Note: the PDK is modified. The flow below ran on ASAP7 with modified .lib files, in which the cells' delays, pin capacitances and power were randomly rescaled. The results are therefore not those of the original ASAP7. The other PDK files (.lef, .gds, wire RC) are unchanged.

--- config.mk ---
export PLATFORM = asap7
export DESIGN_NAME = time_set_ctrl
export DESIGN_NICKNAME = d
export VERILOG_FILES = /design/src/rtl/time_set_ctrl.sv
export SDC_FILE = /design/constraint.sdc
export NUM_CORES = 1
export LEC_CHECK = 0
export BC_NLDM_LIB_FILES = /design/modified/asap7sc7p5t_AO_RVT_FF_nldm_211120.lib /design/modified/asap7sc7p5t_INVBUF_RVT_FF_nldm_220122.lib /design/modified/asap7sc7p5t_OA_RVT_FF_nldm_211120.lib /design/modified/asap7sc7p5t_SIMPLE_RVT_FF_nldm_211120.lib /design/modified/asap7sc7p5t_SEQ_RVT_FF_nldm_220123.lib
export BUFFER_PORTS_ARGS = -buffer_cell BUFx2_ASAP7_75t_R
export CORE_MARGIN = 1.5
export CORE_UTILIZATION = 52
export CORNER = BC
export CTS_CLUSTER_SIZE = 40
export DETAILED_ROUTE_END_ITERATION = 10
export GPL_TIMING_DRIVEN = 0
export HOLD_SLACK_MARGIN = 8.0
export PLACE_DENSITY = 0.8
export SLEW_MARGIN = 20
export SYNTH_ARGS = -nofsm -noshare
export SYNTH_HDL_FRONTEND = slang
export SYNTH_SLANG_ARGS = --single-unit
--- constraint.sdc ---
# times in ps, capacitances in fF
create_clock -name clock -period 165 [get_ports clock]
set_input_delay 8.25 -clock clock [delete_from_list [all_inputs] [get_ports clock]]
set_output_delay 8.25 -clock clock [all_outputs]
set_load 0.5 [all_outputs]
--- src/rtl/time_set_ctrl.sv ---
// rtl/time_set_ctrl.sv - run/set sequencing controller for the clock counter chain
// Generates the seconds tick, gates cascade carries and issues set-mode load strobes.
`timescale 1ns/1ps
module time_set_ctrl #(
  parameter int TICK_DIV  = 4,
  parameter int BLINK_DIV = 2
) (
  input  logic       clock,
  input  logic       reset_n,
  input  logic       btn_mode,
  input  logic       btn_inc,
  input  logic       carry_sec,
  input  logic       carry_min,
  input  logic [5:0] count_min,
  input  logic [4:0] count_hour,
  output logic       enable_sec,
  output logic       enable_min,
  output logic       enable_hour,
  output logic       clear_sec,
  output logic       load_min,
  output logic [5:0] data_min,
  output logic       load_hour,
  output logic [4:0] data_hour,
  output logic [1:0] set_mode,
  output logic       blink
);

  localparam int PW = (TICK_DIV > 1) ? $clog2(TICK_DIV) : 1;
  localparam int BW = (BLINK_DIV > 1) ? $clog2(BLINK_DIV) : 1;
  localparam logic [PW-1:0] PRESC_LAST = PW'(TICK_DIV - 1);
  localparam logic [BW-1:0] BLINK_LAST = BW'(BLINK_DIV - 1);

  typedef enum logic [1:0] {
    RUN      = 2'd0,
    SET_HOUR = 2'd1,
    SET_MIN  = 2'd2,
    ILLEGAL  = 2'd3
  } state_t;

  state_t        state;
  state_t        state_next;
  logic [PW-1:0] presc;
  logic [PW-1:0] blink_presc;
  logic [BW-1:0] blink_cnt;
  logic          in_run;
  logic          inc_evt;
  logic          set_tick;
  logic [5:0]    min_inc;
  logic [4:0]    hour_inc;

  always_ff @(posedge clock or negedge reset_n) begin
    if (!reset_n) begin
      state <= RUN;
    end else begin
      state <= state_next;
    end
  end

  always_comb begin
    state_next = state;
    case (state)
      RUN:      if (btn_mode) state_next = SET_HOUR;
      SET_HOUR: if (btn_mode) state_next = SET_MIN;
      SET_MIN:  if (btn_mode) state_next = RUN;
      default:  state_next = RUN;
    endcase
  end

  // Qualified by reset_n so the enables read 0 while reset is held, whatever the carries do.
  assign in_run      = (state == RUN) && reset_n;
  assign enable_sec  = in_run && (presc == PRESC_LAST);
  assign enable_min  = in_run && carry_sec;
  assign enable_hour = in_run && carry_sec && carry_min;
  assign set_mode    = state;

  assign inc_evt  = btn_inc && !btn_mode;
  assign min_inc  = (count_min  >= 6'd59) ? 6'd0 : count_min  + 6'd1;
  assign hour_inc = (count_hour >= 5'd23) ? 5'd0 : count_hour + 5'd1;
  assign set_tick = (blink_presc == PRESC_LAST);

  // Seconds prescaler only runs while staying in RUN, so every RUN entry restarts at 0.
  always_ff @(posedge clock or negedge reset_n) begin
    if (!reset_n) begin
      presc <= '0;
    end else if ((state == RUN) && (state_next == RUN)) begin
      presc <= (presc == PRESC_LAST) ? '0 : presc + 1'b1;
    end else begin
      presc <= '0;
    end
  end

  always_ff @(posedge clock or negedge reset_n) begin
    if (!reset_n) begin
      blink       <= 1'b0;
      blink_presc <= '0;
      blink_cnt   <= '0;
    end else if (state_next == RUN) begin
      blink       <= 1'b0;
      blink_presc <= '0;
      blink_cnt   <= '0;
    end else if (state_next != state) begin
      blink       <= 1'b1;
      blink_presc <= '0;
      blink_cnt   <= '0;
    end else begin
      blink_presc <= set_tick ? '0 : blink_presc + 1'b1;
      if (set_tick) begin
        if (blink_cnt == BLINK_LAST) begin
          blink_cnt <= '0;
          blink     <= ~blink;
        end else begin
          blink_cnt <= blink_cnt + 1'b1;
        end
      end
    end
  end

  always_ff @(posedge clock or negedge reset_n) begin
    if (!reset_n) begin
      load_hour <= 1'b0;
      data_hour <= '0;
      load_min  <= 1'b0;
      data_min  <= '0;
      clear_sec <= 1'b0;
    end else begin
      load_hour <= (state == SET_HOUR) && inc_evt;
      load_min  <= (state == SET_MIN) && inc_evt;
      clear_sec <= (state == SET_MIN) && btn_mode;
      if ((state == SET_HOUR) && inc_evt) data_hour <= hour_inc;
      if ((state == SET_MIN) && inc_evt)  data_min  <= min_inc;
    end
  end

endmodule

--- asap7_excerpts/config.mk ---
# Excerpt of asap7/config.mk
# The design's config.mk overrides what is set with ?=.
export DONT_USE_CELLS          = *x1p*_ASAP7* *xp*_ASAP7*
export DONT_USE_CELLS          += SDF* ICG*
export IO_PLACER_H             ?= M4
export IO_PLACER_V             ?= M5
export PLACE_DENSITY ?= 0.60
export MIN_ROUTING_LAYER       ?= M2
export MIN_CLK_ROUTING_LAYER   ?= M4
export MAX_ROUTING_LAYER       ?= M7
--- asap7_excerpts/tech.lef ---
# Excerpt of asap7/lef/asap7_tech_1x_201209.lef
LAYER M1
  TYPE ROUTING ;
  DIRECTION VERTICAL ;
  PITCH 0.036 ;
  WIDTH 0.018 ;
END M1
LAYER M2
  TYPE ROUTING ;
  DIRECTION HORIZONTAL ;
  WIDTH 0.018 ;
  PITCH 0.045 0.036 ;
END M2
LAYER M3
  TYPE ROUTING ;
  DIRECTION VERTICAL ;
  PITCH 0.036 ;
  WIDTH 0.018 ;
END M3
LAYER M4
  TYPE ROUTING ;
  DIRECTION HORIZONTAL ;
  PITCH 0.048 ;
  WIDTH 0.024 ;
END M4
LAYER M5
  TYPE ROUTING ;
  DIRECTION VERTICAL ;
  PITCH 0.048 ;
  WIDTH 0.024 ;
END M5
LAYER M6
  TYPE ROUTING ;
  DIRECTION HORIZONTAL ;
  PITCH 0.064 ;
  WIDTH 0.032 ;
END M6
LAYER M7
  TYPE ROUTING ;
  DIRECTION VERTICAL ;
  PITCH 0.064 ;
  WIDTH 0.032 ;
  TYPE ROUTING ;
  DIRECTION VERTICAL ;
END M7
# Excerpt of asap7/lef/asap7sc7p5t_28_R_1x_220121a.lef
SITE asap7sc7p5t
  CLASS CORE ;
  SIZE 0.054 BY 0.270 ;
END asap7sc7p5t
--- asap7_excerpts/setRC.tcl ---
# Excerpt of asap7/setRC.tcl
# kohm/um and fF/um, for estimates until the routed wires are extracted.
set_layer_rc -layer M2 -resistance 4.62311E-02 -capacitance 1.84542E-01
set_layer_rc -layer M3 -resistance 3.63251E-02 -capacitance 1.53955E-01
set_layer_rc -layer M4 -resistance 2.03083E-02 -capacitance 1.89434E-01
set_layer_rc -layer M5 -resistance 1.93005E-02 -capacitance 1.71593E-01
set_layer_rc -layer M6 -resistance 1.18619E-02 -capacitance 1.76146E-01
set_layer_rc -layer M7 -resistance 1.25311E-02 -capacitance 1.47030E-01
set_wire_rc -signal -resistance 3.23151E-02 -capacitance 1.73323E-01
set_wire_rc -clock -resistance 5.13971E-02 -capacitance 1.44549E-01
--- asap7_excerpts/modified/cells.lib ---
/* Modified .lib (not the original ASAP7 values) */
/* An excerpt, not the whole library; the values are the modified ones that the flow read. Cells:
   for some kinds of gate, the type with the most instances after synthesis (run 1). Some cells of
   the worst setup path after layout (run 1) are included. Delay tables are given for some arcs of
   that path, cut to the rows and columns near its slews and loads. Of an arc's conditions, only
   those that set its delay on the path are kept. The other tables are samples, cut to their first
   index points. All files have the units and conditions of the first. Other cells, attributes and
   tables are omitted. */
/* /design/modified/asap7sc7p5t_AO_RVT_FF_nldm_211120.lib (modified) */
library (asap7sc7p5t_AO_RVT_FF_nldm_211120) {
  delay_model : table_lookup;
  capacitive_load_unit (1,ff);
  leakage_power_unit : "1pW";
  time_unit : "1ps";
  voltage_unit : "1V";
  nom_voltage : 0.77;
  lu_table_template (delay_template_7x7_x1) {
    variable_1 : input_net_transition;
    variable_2 : total_output_net_capacitance;
  }
  cell (AO21x2_ASAP7_75t_R) {
    area : 0.10206;
    leakage_power () {
      value : 88.443;
    }
    pin (Y) {
      direction : output;
      function : "(A1 * A2) + (B)";
      max_capacitance : 92.16;
      timing () {
        related_pin : "B";
        timing_sense : positive_unate;
        timing_type : combinational;
        when : "(!A1 * A2)";
        cell_rise (delay_template_7x7_x1) {
          index_1 ("5, 10, 20");
          index_2 ("1.44, 2.88, 5.76");
          values ( \
            "9.57623, 11.4093, 14.6951", \
            "10.8508, 12.6825, 15.9704", \
            "12.9409, 14.7949, 18.0933" \
          );
        }
      }
    }
    pin (A1) {
      direction : input;
      capacitance : 0.762151;
      rise_capacitance : 0.762151;
      fall_capacitance : 0.753876;
    }
    pin (A2) {
      direction : input;
      capacitance : 0.781736;
      rise_capacitance : 0.781643;
      fall_capacitance : 0.781736;
    }
    pin (B) {
      direction : input;
      capacitance : 0.782048;
      rise_capacitance : 0.773198;
      fall_capacitance : 0.782048;
    }
  }
}
/* /design/modified/asap7sc7p5t_INVBUF_RVT_FF_nldm_220122.lib (modified) */
library (asap7sc7p5t_INVBUF_RVT_FF_nldm_211120) {
  lu_table_template (delay_template_7x7_x1) {
    variable_1 : input_net_transition;
    variable_2 : total_output_net_capacitance;
  }
  power_lut_template (power_template_7x7_x1) {
    variable_1 : input_transition_time;
    variable_2 : total_output_net_capacitance;
  }
  cell (BUFx3_ASAP7_75t_R) {
    area : 0.08748;
    leakage_power () {
      value : 69.1465;
    }
    pin (Y) {
      direction : output;
      function : "A";
      max_capacitance : 92.16;
      timing () {
        related_pin : "A";
        timing_sense : positive_unate;
        timing_type : combinational;
        cell_rise (delay_template_7x7_x1) {
          index_1 ("5, 10");
          index_2 ("1.44, 2.88");
          values ( \
            "7.53941, 8.62595", \
            "8.53307, 9.60544" \
          );
        }
      }
    }
    pin (A) {
      direction : input;
      capacitance : 0.762864;
      rise_capacitance : 0.762703;
      fall_capacitance : 0.762864;
    }
  }
  cell (INVx1_ASAP7_75t_R) {
    area : 0.04374;
    leakage_power () {
      value : 25.7668;
    }
    pin (Y) {
      direction : output;
      function : "!A";
      max_capacitance : 46.08;
      internal_power () {
        related_pin : "A";
        rise_power (power_template_7x7_x1) {
          index_1 ("5, 10, 20");
          index_2 ("0.72, 1.44");
          values ( \
            "0.184215, 0.189724", \
            "0.177367, 0.180683", \
            "0.179759, 0.181054" \
          );
        }
      }
    }
    pin (A) {
      direction : input;
      capacitance : 0.663205;
      rise_capacitance : 0.663168;
      fall_capacitance : 0.663205;
    }
  }
  cell (INVx4_ASAP7_75t_R) {
    area : 0.08748;
    pin (Y) {
      direction : output;
      function : "!A";
      max_capacitance : 184.32;
      timing () {
        related_pin : "A";
        timing_sense : negative_unate;
        timing_type : combinational;
        cell_rise (delay_template_7x7_x1) {
          index_1 ("20, 40");
          index_2 ("2.88, 5.76, 11.52");
          values ( \
            "5.68966, 7.72426, 10.8633", \
            "7.53998, 10.2279, 14.4539" \
          );
        }
      }
    }
    pin (A) {
      direction : input;
      capacitance : 2.5155;
      rise_capacitance : 2.5155;
      fall_capacitance : 2.51192;
    }
  }
}
/* /design/modified/asap7sc7p5t_OA_RVT_FF_nldm_211120.lib (modified) */
library (asap7sc7p5t_OA_RVT_FF_nldm_211120) {
  lu_table_template (delay_template_7x7_x1) {
    variable_1 : input_net_transition;
    variable_2 : total_output_net_capacitance;
  }
  cell (OA211x2_ASAP7_75t_R) {
    area : 0.11664;
    pin (Y) {
      direction : output;
      function : "(A1 * B * C) + (A2 * B * C)";
      max_capacitance : 92.16;
      timing () {
        related_pin : "B";
        timing_sense : positive_unate;
        timing_type : combinational;
        when : "(A1 * !A2 * C)";
        cell_rise (delay_template_7x7_x1) {
          index_1 ("5, 10");
          index_2 ("1.44, 2.88");
          values ( \
            "15.5885, 17.83", \
            "16.3837, 18.6245" \
          );
        }
      }
    }
    pin (A1) {
      direction : input;
      capacitance : 0.584459;
      rise_capacitance : 0.57957;
      fall_capacitance : 0.584459;
    }
    pin (A2) {
      direction : input;
      capacitance : 0.616053;
      rise_capacitance : 0.615672;
      fall_capacitance : 0.616053;
    }
    pin (B) {
      direction : input;
      capacitance : 0.471978;
      rise_capacitance : 0.471978;
      fall_capacitance : 0.464714;
    }
    pin (C) {
      direction : input;
      capacitance : 0.483042;
      rise_capacitance : 0.483042;
      fall_capacitance : 0.474273;
    }
  }
  cell (OAI21x1_ASAP7_75t_R) {
    area : 0.11664;
    leakage_power () {
      value : 35.7141;
    }
    pin (Y) {
      direction : output;
      function : "(!A1 * !A2) + (!B)";
      max_capacitance : 46.08;
    }
    pin (A1) {
      direction : input;
      capacitance : 1.33835;
      rise_capacitance : 1.33835;
      fall_capacitance : 1.32291;
    }
    pin (A2) {
      direction : input;
      capacitance : 1.16523;
      rise_capacitance : 1.16382;
      fall_capacitance : 1.16523;
    }
    pin (B) {
      direction : input;
      capacitance : 1.4892;
      rise_capacitance : 1.48853;
      fall_capacitance : 1.4892;
    }
  }
}
/* /design/modified/asap7sc7p5t_SIMPLE_RVT_FF_nldm_211120.lib (modified) */
library (asap7sc7p5t_SIMPLE_RVT_FF_nldm_250407) {
  lu_table_template (delay_template_7x7) {
    variable_1 : input_net_transition;
    variable_2 : total_output_net_capacitance;
  }
  power_lut_template (power_template_7x7) {
    variable_1 : input_transition_time;
    variable_2 : total_output_net_capacitance;
  }
  cell (AND2x2_ASAP7_75t_R) {
    area : 0.08748;
    cell_leakage_power : 53.9198;
    leakage_power () {
      value : 53.9198;
    }
    pin (Y) {
      direction : output;
      function : "(A * B)";
      max_capacitance : 92.16;
      timing () {
        related_pin : "A";
        timing_sense : positive_unate;
        timing_type : combinational;
        cell_rise (delay_template_7x7) {
          index_1 ("5, 10");
          index_2 ("1.44, 2.88, 5.76");
          values ( \
            "13.487, 15.7964, 19.7801", \
            "14.3872, 16.6944, 20.6729" \
          );
        }
      }
    }
    pin (A) {
      direction : input;
      capacitance : 0.458077;
      rise_capacitance : 0.458077;
      fall_capacitance : 0.448931;
    }
    pin (B) {
      direction : input;
      capacitance : 0.467379;
      rise_capacitance : 0.466673;
      fall_capacitance : 0.467379;
    }
  }
  cell (NAND2x1_ASAP7_75t_R) {
    area : 0.08748;
    cell_leakage_power : 29.9393;
    leakage_power () {
      value : 29.9393;
    }
    pin (Y) {
      direction : output;
      function : "(!A) + (!B)";
      max_capacitance : 46.08;
      timing () {
        related_pin : "A";
        timing_sense : negative_unate;
        timing_type : combinational;
        cell_rise (delay_template_7x7) {
          index_1 ("5, 10");
          index_2 ("0.72, 1.44");
          values ( \
            "7.75494, 9.7572", \
            "9.39398, 11.4082" \
          );
        }
      }
    }
    pin (A) {
      direction : input;
      capacitance : 0.906343;
      rise_capacitance : 0.906343;
      fall_capacitance : 0.87806;
    }
    pin (B) {
      direction : input;
      capacitance : 0.907662;
      rise_capacitance : 0.90631;
      fall_capacitance : 0.907662;
    }
  }
  cell (NOR2x1_ASAP7_75t_R) {
    area : 0.08748;
    cell_leakage_power : 33.0285;
    leakage_power () {
      value : 33.0285;
    }
    pin (Y) {
      direction : output;
      function : "(!A * !B)";
      max_capacitance : 46.08;
      timing () {
        related_pin : "A";
        timing_sense : negative_unate;
        timing_type : combinational;
        cell_rise (delay_template_7x7) {
          index_1 ("5, 10");
          index_2 ("0.72, 1.44, 2.88");
          values ( \
            "7.61952, 9.74092, 13.8901", \
            "8.98815, 11.1773, 15.3472" \
          );
        }
      }
    }
    pin (A) {
      direction : input;
      capacitance : 1.07855;
      rise_capacitance : 1.04222;
      fall_capacitance : 1.07855;
    }
    pin (B) {
      direction : input;
      capacitance : 1.09315;
      rise_capacitance : 1.09315;
      fall_capacitance : 1.09121;
    }
  }
  cell (OR3x1_ASAP7_75t_R) {
    area : 0.08748;
    cell_leakage_power : 34.2191;
    leakage_power () {
      value : 34.2191;
    }
    pin (Y) {
      direction : output;
      function : "(A) + (B) + (C)";
      max_capacitance : 46.08;
    }
    pin (A) {
      direction : input;
      capacitance : 0.764823;
      rise_capacitance : 0.764823;
      fall_capacitance : 0.763386;
    }
    pin (B) {
      direction : input;
      capacitance : 0.717429;
      rise_capacitance : 0.703708;
      fall_capacitance : 0.717429;
    }
    pin (C) {
      direction : input;
      capacitance : 0.756134;
      rise_capacitance : 0.740801;
      fall_capacitance : 0.756134;
    }
  }
  cell (OR4x2_ASAP7_75t_R) {
    area : 0.11664;
    pin (Y) {
      direction : output;
      function : "(A) + (B) + (C) + (D)";
      max_capacitance : 92.16;
      timing () {
        related_pin : "D";
        timing_sense : positive_unate;
        timing_type : combinational;
        cell_fall (delay_template_7x7) {
          index_1 ("10, 20");
          index_2 ("2.88, 5.76, 11.52");
          values ( \
            "36.403, 41.748, 50.5064", \
            "37.8972, 43.246, 52.011" \
          );
        }
      }
    }
    pin (A) {
      direction : input;
      capacitance : 0.768635;
      rise_capacitance : 0.768635;
      fall_capacitance : 0.767292;
    }
    pin (B) {
      direction : input;
      capacitance : 0.718345;
      rise_capacitance : 0.704659;
      fall_capacitance : 0.718345;
    }
    pin (C) {
      direction : input;
      capacitance : 0.715669;
      rise_capacitance : 0.7014;
      fall_capacitance : 0.715669;
    }
    pin (D) {
      direction : input;
      capacitance : 0.736767;
      rise_capacitance : 0.720735;
      fall_capacitance : 0.736767;
    }
  }
  cell (TIEHIx1_ASAP7_75t_R) {
    area : 0.04374;
    cell_leakage_power : 0.579447;
    leakage_power () {
      value : 0.579447;
    }
    pin (H) {
      direction : output;
      function : "1";
    }
  }
  cell (XNOR2x2_ASAP7_75t_R) {
    area : 0.16038;
    cell_leakage_power : 71.0079;
    leakage_power () {
      value : 71.0079;
    }
    pin (Y) {
      direction : output;
      function : "(A * B) + (!A * !B)";
      max_capacitance : 92.16;
      timing () {
        related_pin : "A";
        timing_sense : non_unate;
        timing_type : combinational;
        cell_rise (delay_template_7x7) {
          index_1 ("5, 10");
          index_2 ("1.44, 2.88, 5.76");
          values ( \
            "19.4912, 21.6225, 25.4491", \
            "20.5773, 22.7137, 26.5364" \
          );
        }
      }
      internal_power () {
        related_pin : "B";
        rise_power (power_template_7x7) {
          index_1 ("5, 10, 20");
          index_2 ("1.44, 2.88, 5.76");
          values ( \
            "1.1147, 1.13229, 1.14722", \
            "1.10405, 1.12059, 1.13643", \
            "1.09759, 1.11446, 1.13045" \
          );
        }
      }
    }
    pin (A) {
      direction : input;
      capacitance : 1.00648;
      rise_capacitance : 1.00052;
      fall_capacitance : 1.00648;
    }
    pin (B) {
      direction : input;
      capacitance : 0.943336;
      rise_capacitance : 0.943336;
      fall_capacitance : 0.853942;
    }
  }
}
/* /design/modified/asap7sc7p5t_SEQ_RVT_FF_nldm_220123.lib (modified) */
library (asap7sc7p5t_SEQ_RVT_FF_nldm_220123) {
  lu_table_template (delay_template_7x7) {
    variable_1 : input_net_transition;
    variable_2 : total_output_net_capacitance;
  }
  power_lut_template (passive_power_template_7x1) {
    variable_1 : input_transition_time;
  }
  cell (DFFASRHQNx1_ASAP7_75t_R) {
    area : 0.37908;
    leakage_power () {
      value : 76.2684;
    }
    pin (QN) {
      direction : output;
      function : "IQN";
      max_capacitance : 46.08;
      timing () {
        related_pin : "CLK";
        timing_sense : non_unate;
        timing_type : rising_edge;
        cell_rise (delay_template_7x7) {
          index_1 ("20, 40, 80");
          index_2 ("5.76, 11.52");
          values ( \
            "57.8113, 73.6453", \
            "61.5818, 77.4094", \
            "66.5168, 82.3529" \
          );
        }
      }
    }
    pin (CLK) {
      direction : input;
      capacitance : 0.56353;
      rise_capacitance : 0.56353;
      fall_capacitance : 0.563313;
      internal_power () {
        when : "(!D * !RESETN * !SETN * !QN)";
        rise_power (passive_power_template_7x1) {
          index_1 ("5, 10, 20");
          values ( \
            "0.50844, 0.501083, 0.493957" \
          );
        }
      }
    }
    pin (D) {
      direction : input;
      capacitance : 0.69824;
      rise_capacitance : 0.69824;
      fall_capacitance : 0.694972;
    }
    pin (RESETN) {
      direction : input;
      capacitance : 0.899258;
      rise_capacitance : 0.899258;
      fall_capacitance : 0.896339;
    }
    pin (SETN) {
      direction : input;
      capacitance : 1.3042;
      rise_capacitance : 1.30156;
      fall_capacitance : 1.3042;
    }
    ff (IQN,IQNN) {
      clear : "!SETN";
      clocked_on : "CLK";
      next_state : "!D";
      preset : "!RESETN";
    }
  }
}
(results with the modified .lib)
---- Use of the excerpt's cells after synthesis (run 1) ----
instances and area
  cell type         number  total area (µm²)
  DFFASRHQNx1       22      8.340
  INVx1             21      0.919
  XNOR2x2           7       1.123
  AND2x2            7       0.612
  OR3x1             5       0.437
  OAI21x1           4       0.467
  OA211x2           3       0.350
  AO21x2            3       0.306
  INVx4             2       0.175
  NAND2x1           2       0.175
  NOR2x1            2       0.175
  OR4x2             1       0.117
  BUFx3             1       0.087
  TIEHIx1           1       0.044
  other types (12)  32      3.514
  total             113     16.840

---- Slew, load and delay along the final worst setup path (run 1) ----
Extracted parasitics: loads include the wires, and delays are computed at the effective capacitance, not at the whole load.
start of the path
  path kind ............................... flip-flop to flip-flop
  clock arrival at the launching flip-flop .. 24.1 ps
arc by arc
  cell type    pins     edge in and out  input wire delay (ps)  input transition (ps)  output load (fF)  arc delay (ps)  arrival at the output (ps)
  DFFASRHQNx1  CLK->QN  rise->rise       0.0                    21.5                   7.87              63.7            87.8
  INVx4        A->Y     rise->fall       0.2                    55.2                   3.56              7.2             95.2
  OR4x2        D->Y     fall->fall       0.4                    10.3                   7.65              44.3            139.9
  INVx4        A->Y     fall->rise       0.5                    30.0                   4.29              7.7             148.1
  OA211x2      B->Y     rise->rise       0.2                    9.7                    0.85              15.4            163.7
  AO21x2       B->Y     rise->rise       0.1                    6.5                    0.72              9.0             172.8
at the end point
  arrival ................................. 172.9 ps
  data required time ...................... 178.1 ps
  path slack .............................. 5.2 ps

(results with the modified .lib)
==> results of run 1 <==
stage by stage:
step	setup WS [ps]	cells	cell area [um2]
2_1_floorplan	14.9	134	17.8
3_3_place_gp	7.78	210	21.5
3_5_place_dp	7.80	210	21.5
4_1_cts	6.17	231	23.1
5_1_grt	2.08	232	23.2
6_report	5.24	232	23.2
kinds of logic after synthesis:
| group | Yosys count | synth area share (%) |
|---|---|---|
| compound gates | 21 | 13.9 |
| xor+xnor | 11 | 10.5 |
| buf+inv | 26 | 7.79 |
| flops | 22 | 49.5 |
| other cells | 1 | 0.260 |
| simple gates | 32 | 18.0 |
metal layers:
layer	up-vias	track usage (%)	share of wire (%)
M1	501	-	-
M2	657	10.0	33
M3	68	11.6	53
M4	23	2.29	9.3
M5	0	2.06	4.3
M6	0	0	0
M7	-	0	0
critical path, delay by kind of cell, from the launching register on:
kind	cells	cell delay [ps]
compound gates	2	24
simple gates	1	44
buf+inv	2	15
flops	1	64
cell usage after synthesis (4+ instances only):
| cell | number |
|---|---|
| DFFASRHQNx1 | 22 |
| INVx1 | 21 |
| AND2x2 | 7 |
| AND3x1 | 7 |
| XNOR2x2 | 7 |
| OR3x1 | 5 |
| AND4x1 | 4 |
| OA21x2 | 4 |
| OAI21x1 | 4 |
| XOR2x2 | 4 |
flip-flops by register name, indices dropped and copies added (netlist names):
name         cells
blink            1
blink_cnt        1
blink_presc      2
clear_sec        1
data_hour        5
data_min         6
load_hour        1
load_min         1
presc            2
set_mode         2
worst max path at each step:
stage                                    end  cells past startpoint  slack [ps]             startpoint
finish              data_hour[2]$_DFFE_PN0P_                      5           5  set_mode[1]$_DFF_PN0_
global route        data_hour[1]$_DFFE_PN0P_                      5           2  set_mode[1]$_DFF_PN0_
CTS                 data_hour[0]$_DFFE_PN0P_                      5           6  set_mode[1]$_DFF_PN0_
detailed placement  data_hour[0]$_DFFE_PN0P_                      5           8  set_mode[1]$_DFF_PN0_
global placement    data_hour[0]$_DFFE_PN0P_                      5           8  set_mode[1]$_DFF_PN0_
floorplan           data_hour[0]$_DFFE_PN0P_                      5          15  set_mode[1]$_DFF_PN0_
power breakdown:
group / internal, uW / total, uW / switching (uW)
clock network: 26.2 / 97.3 / 71.1
registers: 446 / 509 / 62.5
logic: 212 / 363 / 151
total: 685 / 969 / 284
repair_timing:
action | in CTS | in global routing
resized for setup | 0 | 0
endpoints found under the hold margin | 34 | 2
hold buffers | 17 | 1
setup buffers | 0 | 0
setup endpoints to repair | 0 | 0
layout make-up:
class	instances	share of cell area [%]
repair buffers	54	17.0
well taps	40	5.03
multi-input cells	64	30.8
flip-flops and latches	22	36.0
tie cells	22	4.15
inverters	25	5.29
clock inverters	1	0.378
clock buffers	3	0.944
plain buffers	1	0.378
==> impl.org, run 1 <==
** Status
- The run finished with clean final reports.

** Global route
- Global-route wire length before repair :: 535 um
- Largest net degree at the start of global routing :: 23
- Residual overflow from global routing :: 0
- Vias in the first global route :: 1198
- Global routing used 5.34% of the available tracks.

** Setup path
- Endpoint of the worst-slack reg-to-reg timing path :: data_hour[2]$_DFFE_PN0P_
- The largest single stage delay on the critical path is 64 ps.
- Number of cells on the worst reg-to-reg path :: 5
- The worst setup path is captured at a flip-flop.
- STA classifies the critical path startpoint as a flip-flop.
- R2R setup slack :: 5 ps
- The slowest stage of the critical path belongs to the cell DFFASRHQNx1.
- Most used cell along the critical path :: INVx4
- Kind of critical path :: reg2reg
- Of all nets on the critical path, the largest fanout is 9.
- The startpoint identified for the worst register-to-register timing path is set_mode[1]$_DFF_PN0_.
- Cell Chain, Critical Path :: INVx4 -> OR4x2 -> INVx4 -> OA211x2 -> AO21x2
- Arrival time reported for the critical path endpoint :: 173 ps
- For the worst setup path, the data required time is 178 ps.

** Clocking
- For this design, the sink count on the clock tree is 22.
- Clock tree from TritonCTS :: built
- Clock-pin slew was measured on the worst setup and hold paths at 22 ps.
- Maximum buffer depth of the clock tree :: 2
- CTS built an H-tree with a depth of 1.
- Cell at the root of the clock tree :: BUFx2
- At the later pin of the worst-skew pair, clock insertion delay measures 24 ps.
- TritonCTS created 3 clock buffers.

** Timing
- Setup violations remaining at the end of the flow were counted as 0.
- Max Clock Skew :: 2.73 ps
- Unrepaired setup endpoints after global routing :: false
- At the pin with the least slew margin, the transition time is 55.2 ps.
- Worst-case headroom to the max-slew limit :: 82.8%
- Based on the critical path, the design can be clocked at up to 6260 MHz.
- Number of hold violations in the final report :: 0
- Final hold analysis gives a worst-case slack of 8.69 ps.
- Portion of the clock cycle consumed by the worst path in the final layout :: 96.8%
- Setup total negative slack :: 0 ps
- Subtracting the final worst setup slack from the clock period gives 160 ps.
- Max Slew Vio Count :: 0

** Floorplanning
- Die Span X :: 8.69 um
- The floorplan step defined a die boundary enclosing 75.5 um2.
- Chip height :: 8.69 um
- Top Ports :: 37
- Rows :: 20
- The core region is 30.6 um2.
- Starting utilization of the core area :: 55.0%

** Run
- Max-cap violations :: 0

** Final layout
- Registers take 8.34 um2.
- From synthesis to final layout, the design area changed by 37.6%.
- The top cell types in the final layout, fill and taps aside, are BUFx2, DFFASRHQNx1, TIEHIx1.
- Final net count :: 210
- Final core utilization :: 75.7%
- Most frequent standard cell in the layout excluding fill and tap cells :: BUFx2
- The multi-input combinational cells in the finished layout cover a total of 7.14 um2.
- Number of filler instances in the final layout :: 156
- Cells with a size suffix above 1 make up 49.0% of the layout.
- The number of antenna diodes in the final layout is 0.

** Pwr
- In this run the power density over the cells is 41800 mW/mm2.
- Overall power after layout :: 969 uW
- Maximum vdd drop :: 20.1 mV
- Leak :: 0.00571 uW

** Detailed routing
- After detailed routing, the M4 layer carries 30 um of wire.
- M3 Routed Length :: 170 um
- Count of routing violations after the opening detailed-route iteration :: 12
- After detailed routing, the total wire length is 323 um.
- The detail route stage leaves a number of antenna-violating nets equal to 0.
- Routed vias/inst :: 5.38
- Number of optimization iterations in the first detailed-route pass :: 2
- Post-route DRC :: 0
- Vias :: 1249
- Average wire per cell in the routed design :: 1.39 um
- The detailed router put a total of 108 um of wire on M2.

** Synthesis
- Synthesis instantiated 26 different standard cells from the library.
- Synth area leaders :: DFFASRHQNx1, XNOR2x2, INVx1, XOR2x2, AND2x2
- In the synthesized netlist the dominant register cell turns out to be DFFASRHQNx1.
- Counting flops with an async set or reset pin after synthesis yields a share of 100%.
- Seq cells post-synth :: 22
- Synthesis produced a netlist whose cell count is 113.
- Synthesis Warnings :: 1
- Top-area cell type share of the netlist area :: 49.5%
- The largest total area in the synthesized netlist belongs to DFFASRHQNx1.
- After synthesis, the mean cell area works out to 0.149 um2.
- Sequential fraction of the synthesis area :: 49.5%
- Post-synth design cell area :: 16.8 um2

** Min path
- Capture endpoint of the worst hold path :: data_min[1]$_DFFE_PN0P_
- The worst hold path begins at count_min[1].
- Along the worst hold path, the cell count comes to 4.
- The path class of the tightest hold or removal check is in2reg.

** Place
- After legalization and detailed placement, the total HPWL measured 257 um.
- Port buffering added 36 buffers.
- At the end of routability-driven placement, the weighted congestion stood at 0.493.
No activity file was read; power rests on OpenSTA's default activity.
==> inputs of run 2 (changes only) <==
--- a/config.mk
+++ b/config.mk
@@ -7,7 +7,7 @@
 export LEC_CHECK = 0
 export BC_NLDM_LIB_FILES = /design/modified/asap7sc7p5t_AO_RVT_FF_nldm_211120.lib /design/modified/asap7sc7p5t_INVBUF_RVT_FF_nldm_220122.lib /design/modified/asap7sc7p5t_OA_RVT_FF_nldm_211120.lib /design/modified/asap7sc7p5t_SIMPLE_RVT_FF_nldm_211120.lib /design/modified/asap7sc7p5t_SEQ_RVT_FF_nldm_220123.lib
 export BUFFER_PORTS_ARGS = -buffer_cell BUFx2_ASAP7_75t_R
-export CORE_MARGIN = 1.5
+export CAP_MARGIN = 15
 export CORE_UTILIZATION = 52
 export CORNER = BC
 export CTS_CLUSTER_SIZE = 40
(results with the modified .lib)
==> run 2 against run 1 <==
Effect of this change:
- sequential share of layout area decreased by 0.11 points
- hold slack got worse by 0.78 ps
- cell area increased by 0.31%
- highest routed layer unchanged
- clock skew decreased by 0.37 ps
- critical endpoint unchanged
==> impl.org, run 2 (synthesis gave the netlist of run 1 again) <==
** Status
- The run finished with clean final reports.

** Final layout
- The number of flip-flops under the largest register name was 6 (unchanged).
- The share of post-route cells with drive strength above 1 is 49.0% (unchanged).
- Most frequent cells in the layout :: BUFx2, DFFASRHQNx1, TIEHIx1
- Number of filler instances in the final layout :: 149 (-4.5%)
- The library cell used most frequently in the layout, excluding fill and tap cells, is BUFx2.
- Final net count :: 210 (unchanged)
- Multi-input logic area :: 7.14 um2 (unchanged)
- The combined flip-flop and latch cell area came to 8.34 um2 (unchanged).
- Area added between synthesis and finish :: 38.0%
- The number of antenna repair diodes came to 0 (unchanged).
- data_min holds more flip-flops than any other register.
- The core utilization of the finished layout is 76.6% (+0.97 points).
- The largest registers in the layout are data_min (6), data_hour (5).

** Pwr
- The share of power burned in the clock network is 10.2% (+0.2 points).
- The areal power density over the cells was 42500 mW/mm2 (+1.7%).
- The fraction of power spent switching nets was 28.8% (-0.51 points).
- Combinational share of power :: 39.4% (+2.0 points)
- The leakage power of the design came to 0.00579 uW (+1.4%).
- P_int :: 704 uW (+2.8%)
- The net switching component of the power was 285 uW (+0.27%).
- Maximum vdd drop :: 24.4 mV (+21%)
- Share of power burned in registers :: 50.4% (-2.1 points)

** Detailed routing
- The per-cell routed wire length came to 1.41 um (+1.5%).
- Number of optimization iterations in the first detailed-route pass :: 2 (unchanged)
- Vias :: 1274 (+2.0%)
- Post-route DRC :: 0 (unchanged)
- Detailed-route wire length :: 328 um (+1.5%)
- Count of routing violations after the opening detailed-route iteration :: 30 (+18)
- The remaining antenna violation count after routing is 0 (unchanged).
- The number of vias per cell after detailed routing is 5.49 (+2.0%).

** Timing
- Least setup slack across all paths after layout :: 17.6 ps (+12.4 ps)
- Max Slew Vio Count :: 0 (unchanged)
- The minimum clock period after layout came to 147 ps (-12.4 ps).
- Transition time at the pin with the least slew margin :: 51.2 ps (-4.00 ps)
- The period utilization was 89.3% (-7.5 points).
- Worst-case headroom to the max-slew limit :: 84.0% (+1.3 points)
- The final setup TNS came to 0 ps (unchanged).
- Setup repair after global routing left no endpoint under its margin.
- Max Clock Skew :: 2.36 ps (-0.373 ps)
- The final setup violation count came to 0 (unchanged).
- Number of hold violations in the final report :: 0 (unchanged)
- The fmax was 6780 MHz (+8.4%).
- Hold_ws :: 7.91 ps (-0.778 ps)

** Setup path
- The worst setup path is captured at a flip-flop.
- Critical Path Source Type :: flip-flop
- The signal on the critical path passes through BUFx3 -> INVx4 -> OR4x2 -> INVx4 -> OA211x2 -> AO21x2.
- Biggest fanout along the worst timing path :: 6 (-3)
- Slowest stage delay, CP :: 43 ps (-20 ps)
- The data arrival time of the worst path came to 158 ps (-15 ps).
- The data required time of the worst path came to 176 ps (-2 ps).
- On the critical path the largest part of the delay comes from simple AND/OR/NAND/NOR gates.
- For this design, the slowest cell found on the critical path is OR4x2.
- The worst setup path is of the reg2reg kind.
- Crit path buffers/inverters :: 3 (+1)
- Most used cell along the critical path :: INVx4

** Floorplanning
- Total die area :: 59.1 um2 (-22%)
- Rows :: 20 (unchanged)
- The number of ports placed on the die boundary was 37 (unchanged).
- The vertical extent of the die came to 7.69 um (-12%).
- The horizontal die dimension was 7.69 um (-12%).
- The effective utilization at floorplan came to 55.5% (+0.53 points).
- Core area :: 30.3 um2 (-0.95%)

** Clocking
- The number of H-tree branching levels was 1 (unchanged).
- The post-cts repair resize count was 0 (unchanged).
- The buffer depth of the longest clock path came to 2 (unchanged).
- Clock slew at the register clock pins of the worst setup and hold paths :: 20 ps (-2 ps)
- Cell at the root of the clock tree :: BUFx2
- Sinks on the clock net :: 22 (unchanged)
- The insertion delay of the later-clocked pin in the worst-skew pair came to 23 ps (about the same).
- Clock tree from TritonCTS :: built
- The number of CTS-inserted buffers was 3 (unchanged).

** Global route
- The wire length of the first global-routing pass came to 534 um (-0.19%).
- Largest net degree at the start of global routing :: 23 (unchanged)
- Vias in the first global route :: 1245 (+3.9%)
- GRT Overall Usage :: 7.08% (+1.7 points)
- Residual overflow from global routing :: 0 (unchanged)

** Run
- Max-cap violations :: 0 (unchanged)

** Place
- The placement-stage worst setup slack was 7.20 ps (-0.603 ps).
- Placer's final routability congestion estimate :: 0.476 (-3.6%)
- IO Port Bufs :: 36 (unchanged)
- DP HPWL :: 236 um (-8.2%)

** Min path
- The min-delay analysis places its worst path in the category in2async.
-- run 2: final timing paths --
| path | start | end | slack [ps] | cells after the start |
|---|---|---|---|---|
| worst min-delay path | reset_n | data_min[4]$_DFFE_PN0P_ | 8 | 4 |
| max in group asynchronous | reset_n | data_hour[3]$_DFFE_PN0P_ | 142 | 4 |
| worst min register to register | data_min[2]$_DFFE_PN0P_ | data_min[2]$_DFFE_PN0P_ | 35 | 1 |
| worst max register to register | set_mode[1]$_DFF_PN0_ | data_hour[2]$_DFFE_PN0P_ | 18 | 6 |
| min in group clock | btn_mode | clear_sec$_DFF_PN0_ | 8 | 4 |
| worst max-delay path | set_mode[1]$_DFF_PN0_ | data_hour[2]$_DFFE_PN0P_ | 18 | 6 |
-- run 2: what timing repair did --
item / CTS / global route
hold buffers: 15 / 0
setup endpoints to repair: 0 / 3
setup buffers: 0 / 3
endpoints found under the hold margin: 32 / 0
-- run 2: cell type report --
type | count | area share [%]
Buffer | 1 | 0.376
Clock buffer | 4 | 1.44
Inverter | 25 | 5.27
Multi-Input combinational cell | 64 | 30.7
Sequential cell | 22 | 35.9
Tap cell | 40 | 5.02
Tie cell | 22 | 4.14
Timing Repair Buffer | 54 | 17.1
-- run 2: per-layer routing --
metal / wire (um) / global-route usage (%) / vias to the layer above
M1: - / - / 501
M2: 101 / 14.0 / 668
M3: 166 / 14.5 / 85
M4: 40 / 2.47 / 20
M5: 20 / 3.61 / 0
M6: 0 / 0 / 0
M7: 0 / 0 / -
-- run 2: stage by stage --
step	instance area, um2	power (uW)	std cells
after floorplan	17.8	758	134
after global placement	21.5	867	210
final	23.2	988	232
after CTS	23.0	975	229
after global routing	23.2	1020	232
after detailed placement	21.5	874	210
-- run 2: power by group through the flow --
stage                     Clock [uW]  Sequential (uW)  Combinational [uW]
after floorplan                    0              511                 247
final                            101              498                 389
after global routing             105              502                 409
after global placement             0              516                 351
after CTS                        101              509                 364
after detailed placement           0              518                 356
-- run 2: worst register-to-register path, stage by stage (launching register included) --
cell,delay (ps)
DFFASRHQNx1,40
BUFx3,12
INVx4,5
OR4x2,44
INVx4,9
OA211x2,16
AO21x2,9
==> inputs of run 3 (changes only) <==
--- a/config.mk
+++ b/config.mk
@@ -8,13 +8,13 @@
 export BC_NLDM_LIB_FILES = /design/modified/asap7sc7p5t_AO_RVT_FF_nldm_211120.lib /design/modified/asap7sc7p5t_INVBUF_RVT_FF_nldm_220122.lib /design/modified/asap7sc7p5t_OA_RVT_FF_nldm_211120.lib /design/modified/asap7sc7p5t_SIMPLE_RVT_FF_nldm_211120.lib /design/modified/asap7sc7p5t_SEQ_RVT_FF_nldm_220123.lib
 export BUFFER_PORTS_ARGS = -buffer_cell BUFx2_ASAP7_75t_R
 export CAP_MARGIN = 15
-export CORE_UTILIZATION = 52
+export CORE_UTILIZATION = 50
 export CORNER = BC
 export CTS_CLUSTER_SIZE = 40
 export DETAILED_ROUTE_END_ITERATION = 10
 export GPL_TIMING_DRIVEN = 0
 export HOLD_SLACK_MARGIN = 8.0
-export PLACE_DENSITY = 0.8
+export PLACE_DENSITY = 0.77
 export SLEW_MARGIN = 20
 export SYNTH_ARGS = -nofsm -noshare
 export SYNTH_HDL_FRONTEND = slang
(results with the modified .lib)
==> run 3 against run 2 <==
Effect of this change:
- clock skew down 0.80 ps
- wire length is 9.8% lower
- core utilization is 4.4 points lower
- first-iteration DRC count is 37% lower
- critical path depth did not move
- largest power group unchanged
- clock power is essentially flat
- combinational power decreased by 1%
- critical path type unchanged
- cell count rose by 1.7%
- sequential power about the same
- hold slack better by 0.79 ps
- flip-flop and latch count did not move
==> impl.org, run 3 (synthesis gave the netlist of run 1 again) <==
** Clocking
- Maximum level of the CTS H-tree :: 1 (unchanged)
- Clock slew at the register clock pins of the worst setup and hold paths :: 19 ps (-2 ps)
- The insertion delay of the later-clocked pin in the worst-skew pair is 22 ps (about the same).
- Clock tree from TritonCTS :: built
- Cell at the root of the clock tree :: BUFx2
- The buffer depth of the longest clock path is 2 (unchanged).
- Sinks on the clock net :: 22 (unchanged)
- The number of CTS-inserted buffers was 3 (unchanged).

** Global route
- Global-route wire length before repair :: 523 um (-2.1%)
- Largest net degree at the start of global routing :: 23 (unchanged)
- GRT Overall Usage :: 6.69% (-0.39 points)
- The number of global-route vias before repair was 1264 (+1.5%).
- Residual overflow from global routing :: 0 (unchanged)

** Setup path
- The data arrival time of the worst path came to 161 ps (+3 ps).
- Required time reported for the critical path endpoint :: 176 ps (about the same)
- STA classifies the critical path endpoint as a flip-flop.
- Kind of critical path :: reg2reg
- Biggest fanout along the worst timing path :: 10 (+4)
- The worst setup path is launched from a flip-flop.

** Timing
- The clock skew came to 1.56 ps (-0.799 ps).
- Worst-case headroom to the max-slew limit :: 83.7% (-0.31 points)
- The period utilization was 90.8% (+1.5 points).
- The minimum clock period after layout is 150 ps (+2.42 ps).
- Unrepaired setup endpoints after global routing :: false
- Max Slew Vio Count :: 0 (unchanged)
- The transition time at the pin with the least slew margin was 52.2 ps (+0.998 ps).
- Number of hold violations in the final report :: 0 (unchanged)
- Setup total negative slack :: 0 ps (unchanged)
- The final setup violation count is 0 (unchanged).
- The fmax came to 6680 MHz (-1.6%).

** Place
- The total of buffers placed on input and output ports came to 36 (unchanged).
- Inst Count DP :: 212 (+0.95%)
- DP HPWL :: 230 um (-2.6%)
- Placer's final routability congestion estimate :: 0.466 (-2.0%)

** Final layout
- Largest register by flop count :: data_min
- Most frequent standard cell in the layout excluding fill and tap cells :: BUFx2
- Most frequent cells in the layout :: BUFx2, DFFASRHQNx1, TIEHIx1
- Flip-flop count of the largest register after layout :: 6 (unchanged)
- Number of filler instances in the final layout :: 175 (+17%)
- The largest registers in the layout are data_min (6), data_hour (5).
- Ratio of cells with drive above 1 in the final layout :: 49.5% (+0.53 points)
- The layout net count is 212 (+0.95%).
- The number of antenna repair diodes was 0 (unchanged).
- Area added between synthesis and finish :: 39.1%
- The post-layout instance count excluding filler cells came to 236 (+1.7%).

** Floorplanning
- Rows :: 21 (+5.0%)
- Die Span X :: 7.80 um (+1.5%)
- Total die area :: 60.9 um2 (+3.0%)
- Top Ports :: 37 (unchanged)
- The effective utilization at floorplan is 51.9% (-3.6 points).
- The core box area came to 32.5 um2 (+7.0%).
- Chip height :: 7.80 um (+1.5%)

** Pwr
- The fraction of power spent switching nets was 28.5% (-0.35 points).
- NetSw :: 280 uW (-1.7%)
- The share of total power in sequential cells is 50.7% (+0.3 points).
- The peak supply drop is 24.9 mV (+2.0%).
- Clock Power Share :: 10.1% (about the same)
- P_int :: 704 uW (about the same)
- Combinational share of power :: 39.2% (-0.2 points)
- The leakage power of the design was 0.00580 uW (+0.24%).
- Pwr dens :: 42000 mW/mm2 (-1.3%)

** Detailed routing
- The number of vias in the routed layout came to 1236 (-3.0%).
- The sum of routed wire length over all layers was 296 um (-9.8%).
- Routed vias/inst :: 5.24 (-4.6%)
- The per-cell routed wire length came to 1.25 um (-11%).
- The number of DRC markers in iteration 0 is 19 (-37%).
- Post-route DRC :: 0 (unchanged)
- The remaining antenna violation count after routing is 0 (unchanged).
- The number of detailed-route iterations in the first pass came to 2 (unchanged).

** Run
- The number of max-capacitance violations reported was 0 (unchanged).

** Min path
- Hold/Removal Path Class :: in2reg

** Status
- The run finished with clean final reports.
-- run 3: changes by cell type in the layout (fill, tap and decap cells not counted) --
cell,before,now
BUFx2,54,57
BUFx3,4,3
-- run 3: layout make-up --
type                            instances  area, um2  share of cell area, %
Timing Repair Buffer                   56       4.11                   17.5
Inverter                               25       1.22                   5.23
Tie cell                               22      0.962                   4.11
Tap cell                               42       1.22                   5.23
Clock buffer                            4      0.335                   1.43
Buffer                                  1     0.0875                  0.373
Multi-Input combinational cell         64       7.14                   30.5
Sequential cell                        22       8.34                   35.6
-- run 3: worst max-delay path, cell delays in order (launching register included) --
cell and delay, ps:
DFFASRHQNx1 40, BUFx3 13, INVx3 4, OR4x1 35, OR2x2 27, OAI22x1 9, BUFx2 9
-- run 3: stage by stage --
| step | total power, uW | hold WS [ps] | cell area, um2 | setup WS (ps) | util, % |
|---|---|---|---|---|---|
| 4_1_cts | 979 | 8.45 | 23.2 | 1.09 | 71.4 |
| 2_1_floorplan | 758 | -7.98 | 17.8 | 14.9 | - |
| 3_5_place_dp | 872 | 11.7 | 21.6 | 6.46 | 66.6 |
| 3_3_place_gp | 867 | 11.5 | 21.6 | 7.76 | 66.6 |
| 5_1_grt | 1020 | 8.84 | 23.4 | 11.6 | 72.2 |
| 6_report | 984 | 8.70 | 23.4 | 15.2 | 72.2 |
-- run 3: what timing repair did --
action                                  in CTS  in global routing
resized for setup                            0                  0
endpoints found under the setup margin       0                  4
hold buffers                                17                  1
endpoints found under the hold margin       32                  1
setup buffers                                0                  2
-- run 3: power groups by stage --
| stage | registers, uW | logic, uW | clock network, uW |
|---|---|---|---|
| floorplan | 511 | 247 | 0 |
| global placement | 517 | 350 | 0 |
| detailed placement | 519 | 353 | 0 |
| CTS | 511 | 367 | 102 |
| global route | 503 | 406 | 107 |
| finish | 499 | 385 | 99.5 |
-- run 3: worst paths after layout --
kind                                         startpoint                      end  slack [ps]  cells after the start
worst max-delay path              set_mode[0]$_DFF_PN0_  data_min[5]$_DFFE_PN0P_          15                      6
worst min-delay path                            btn_inc      load_hour$_DFF_PN0_           9                      4
worst max register to register    set_mode[0]$_DFF_PN0_  data_min[5]$_DFFE_PN0P_          15                      6
worst min register to register  data_min[4]$_DFFE_PN0P_  data_min[4]$_DFFE_PN0P_          36                      1
max in group asynchronous                       reset_n      load_hour$_DFF_PN0_         136                      5
min in group asynchronous                       reset_n    blink_cnt$_DFFE_PN0P_          15                      5
-- run 3: metal layers --
| layer | share of wire, % | wire length, um | GRT usage [%] | up-vias |
|---|---|---|---|---|
| M3 | 52 | 154 | 14.3 | 55 |
| M7 | 0 | 0 | 0 | - |
| M2 | 32 | 96 | 12.5 | 660 |
| M4 | 9.8 | 29 | 2.64 | 16 |
| M5 | 5.4 | 16 | 3.39 | 0 |
| M1 | - | - | - | 505 |
| M6 | 0 | 0 | 0 | 0 |
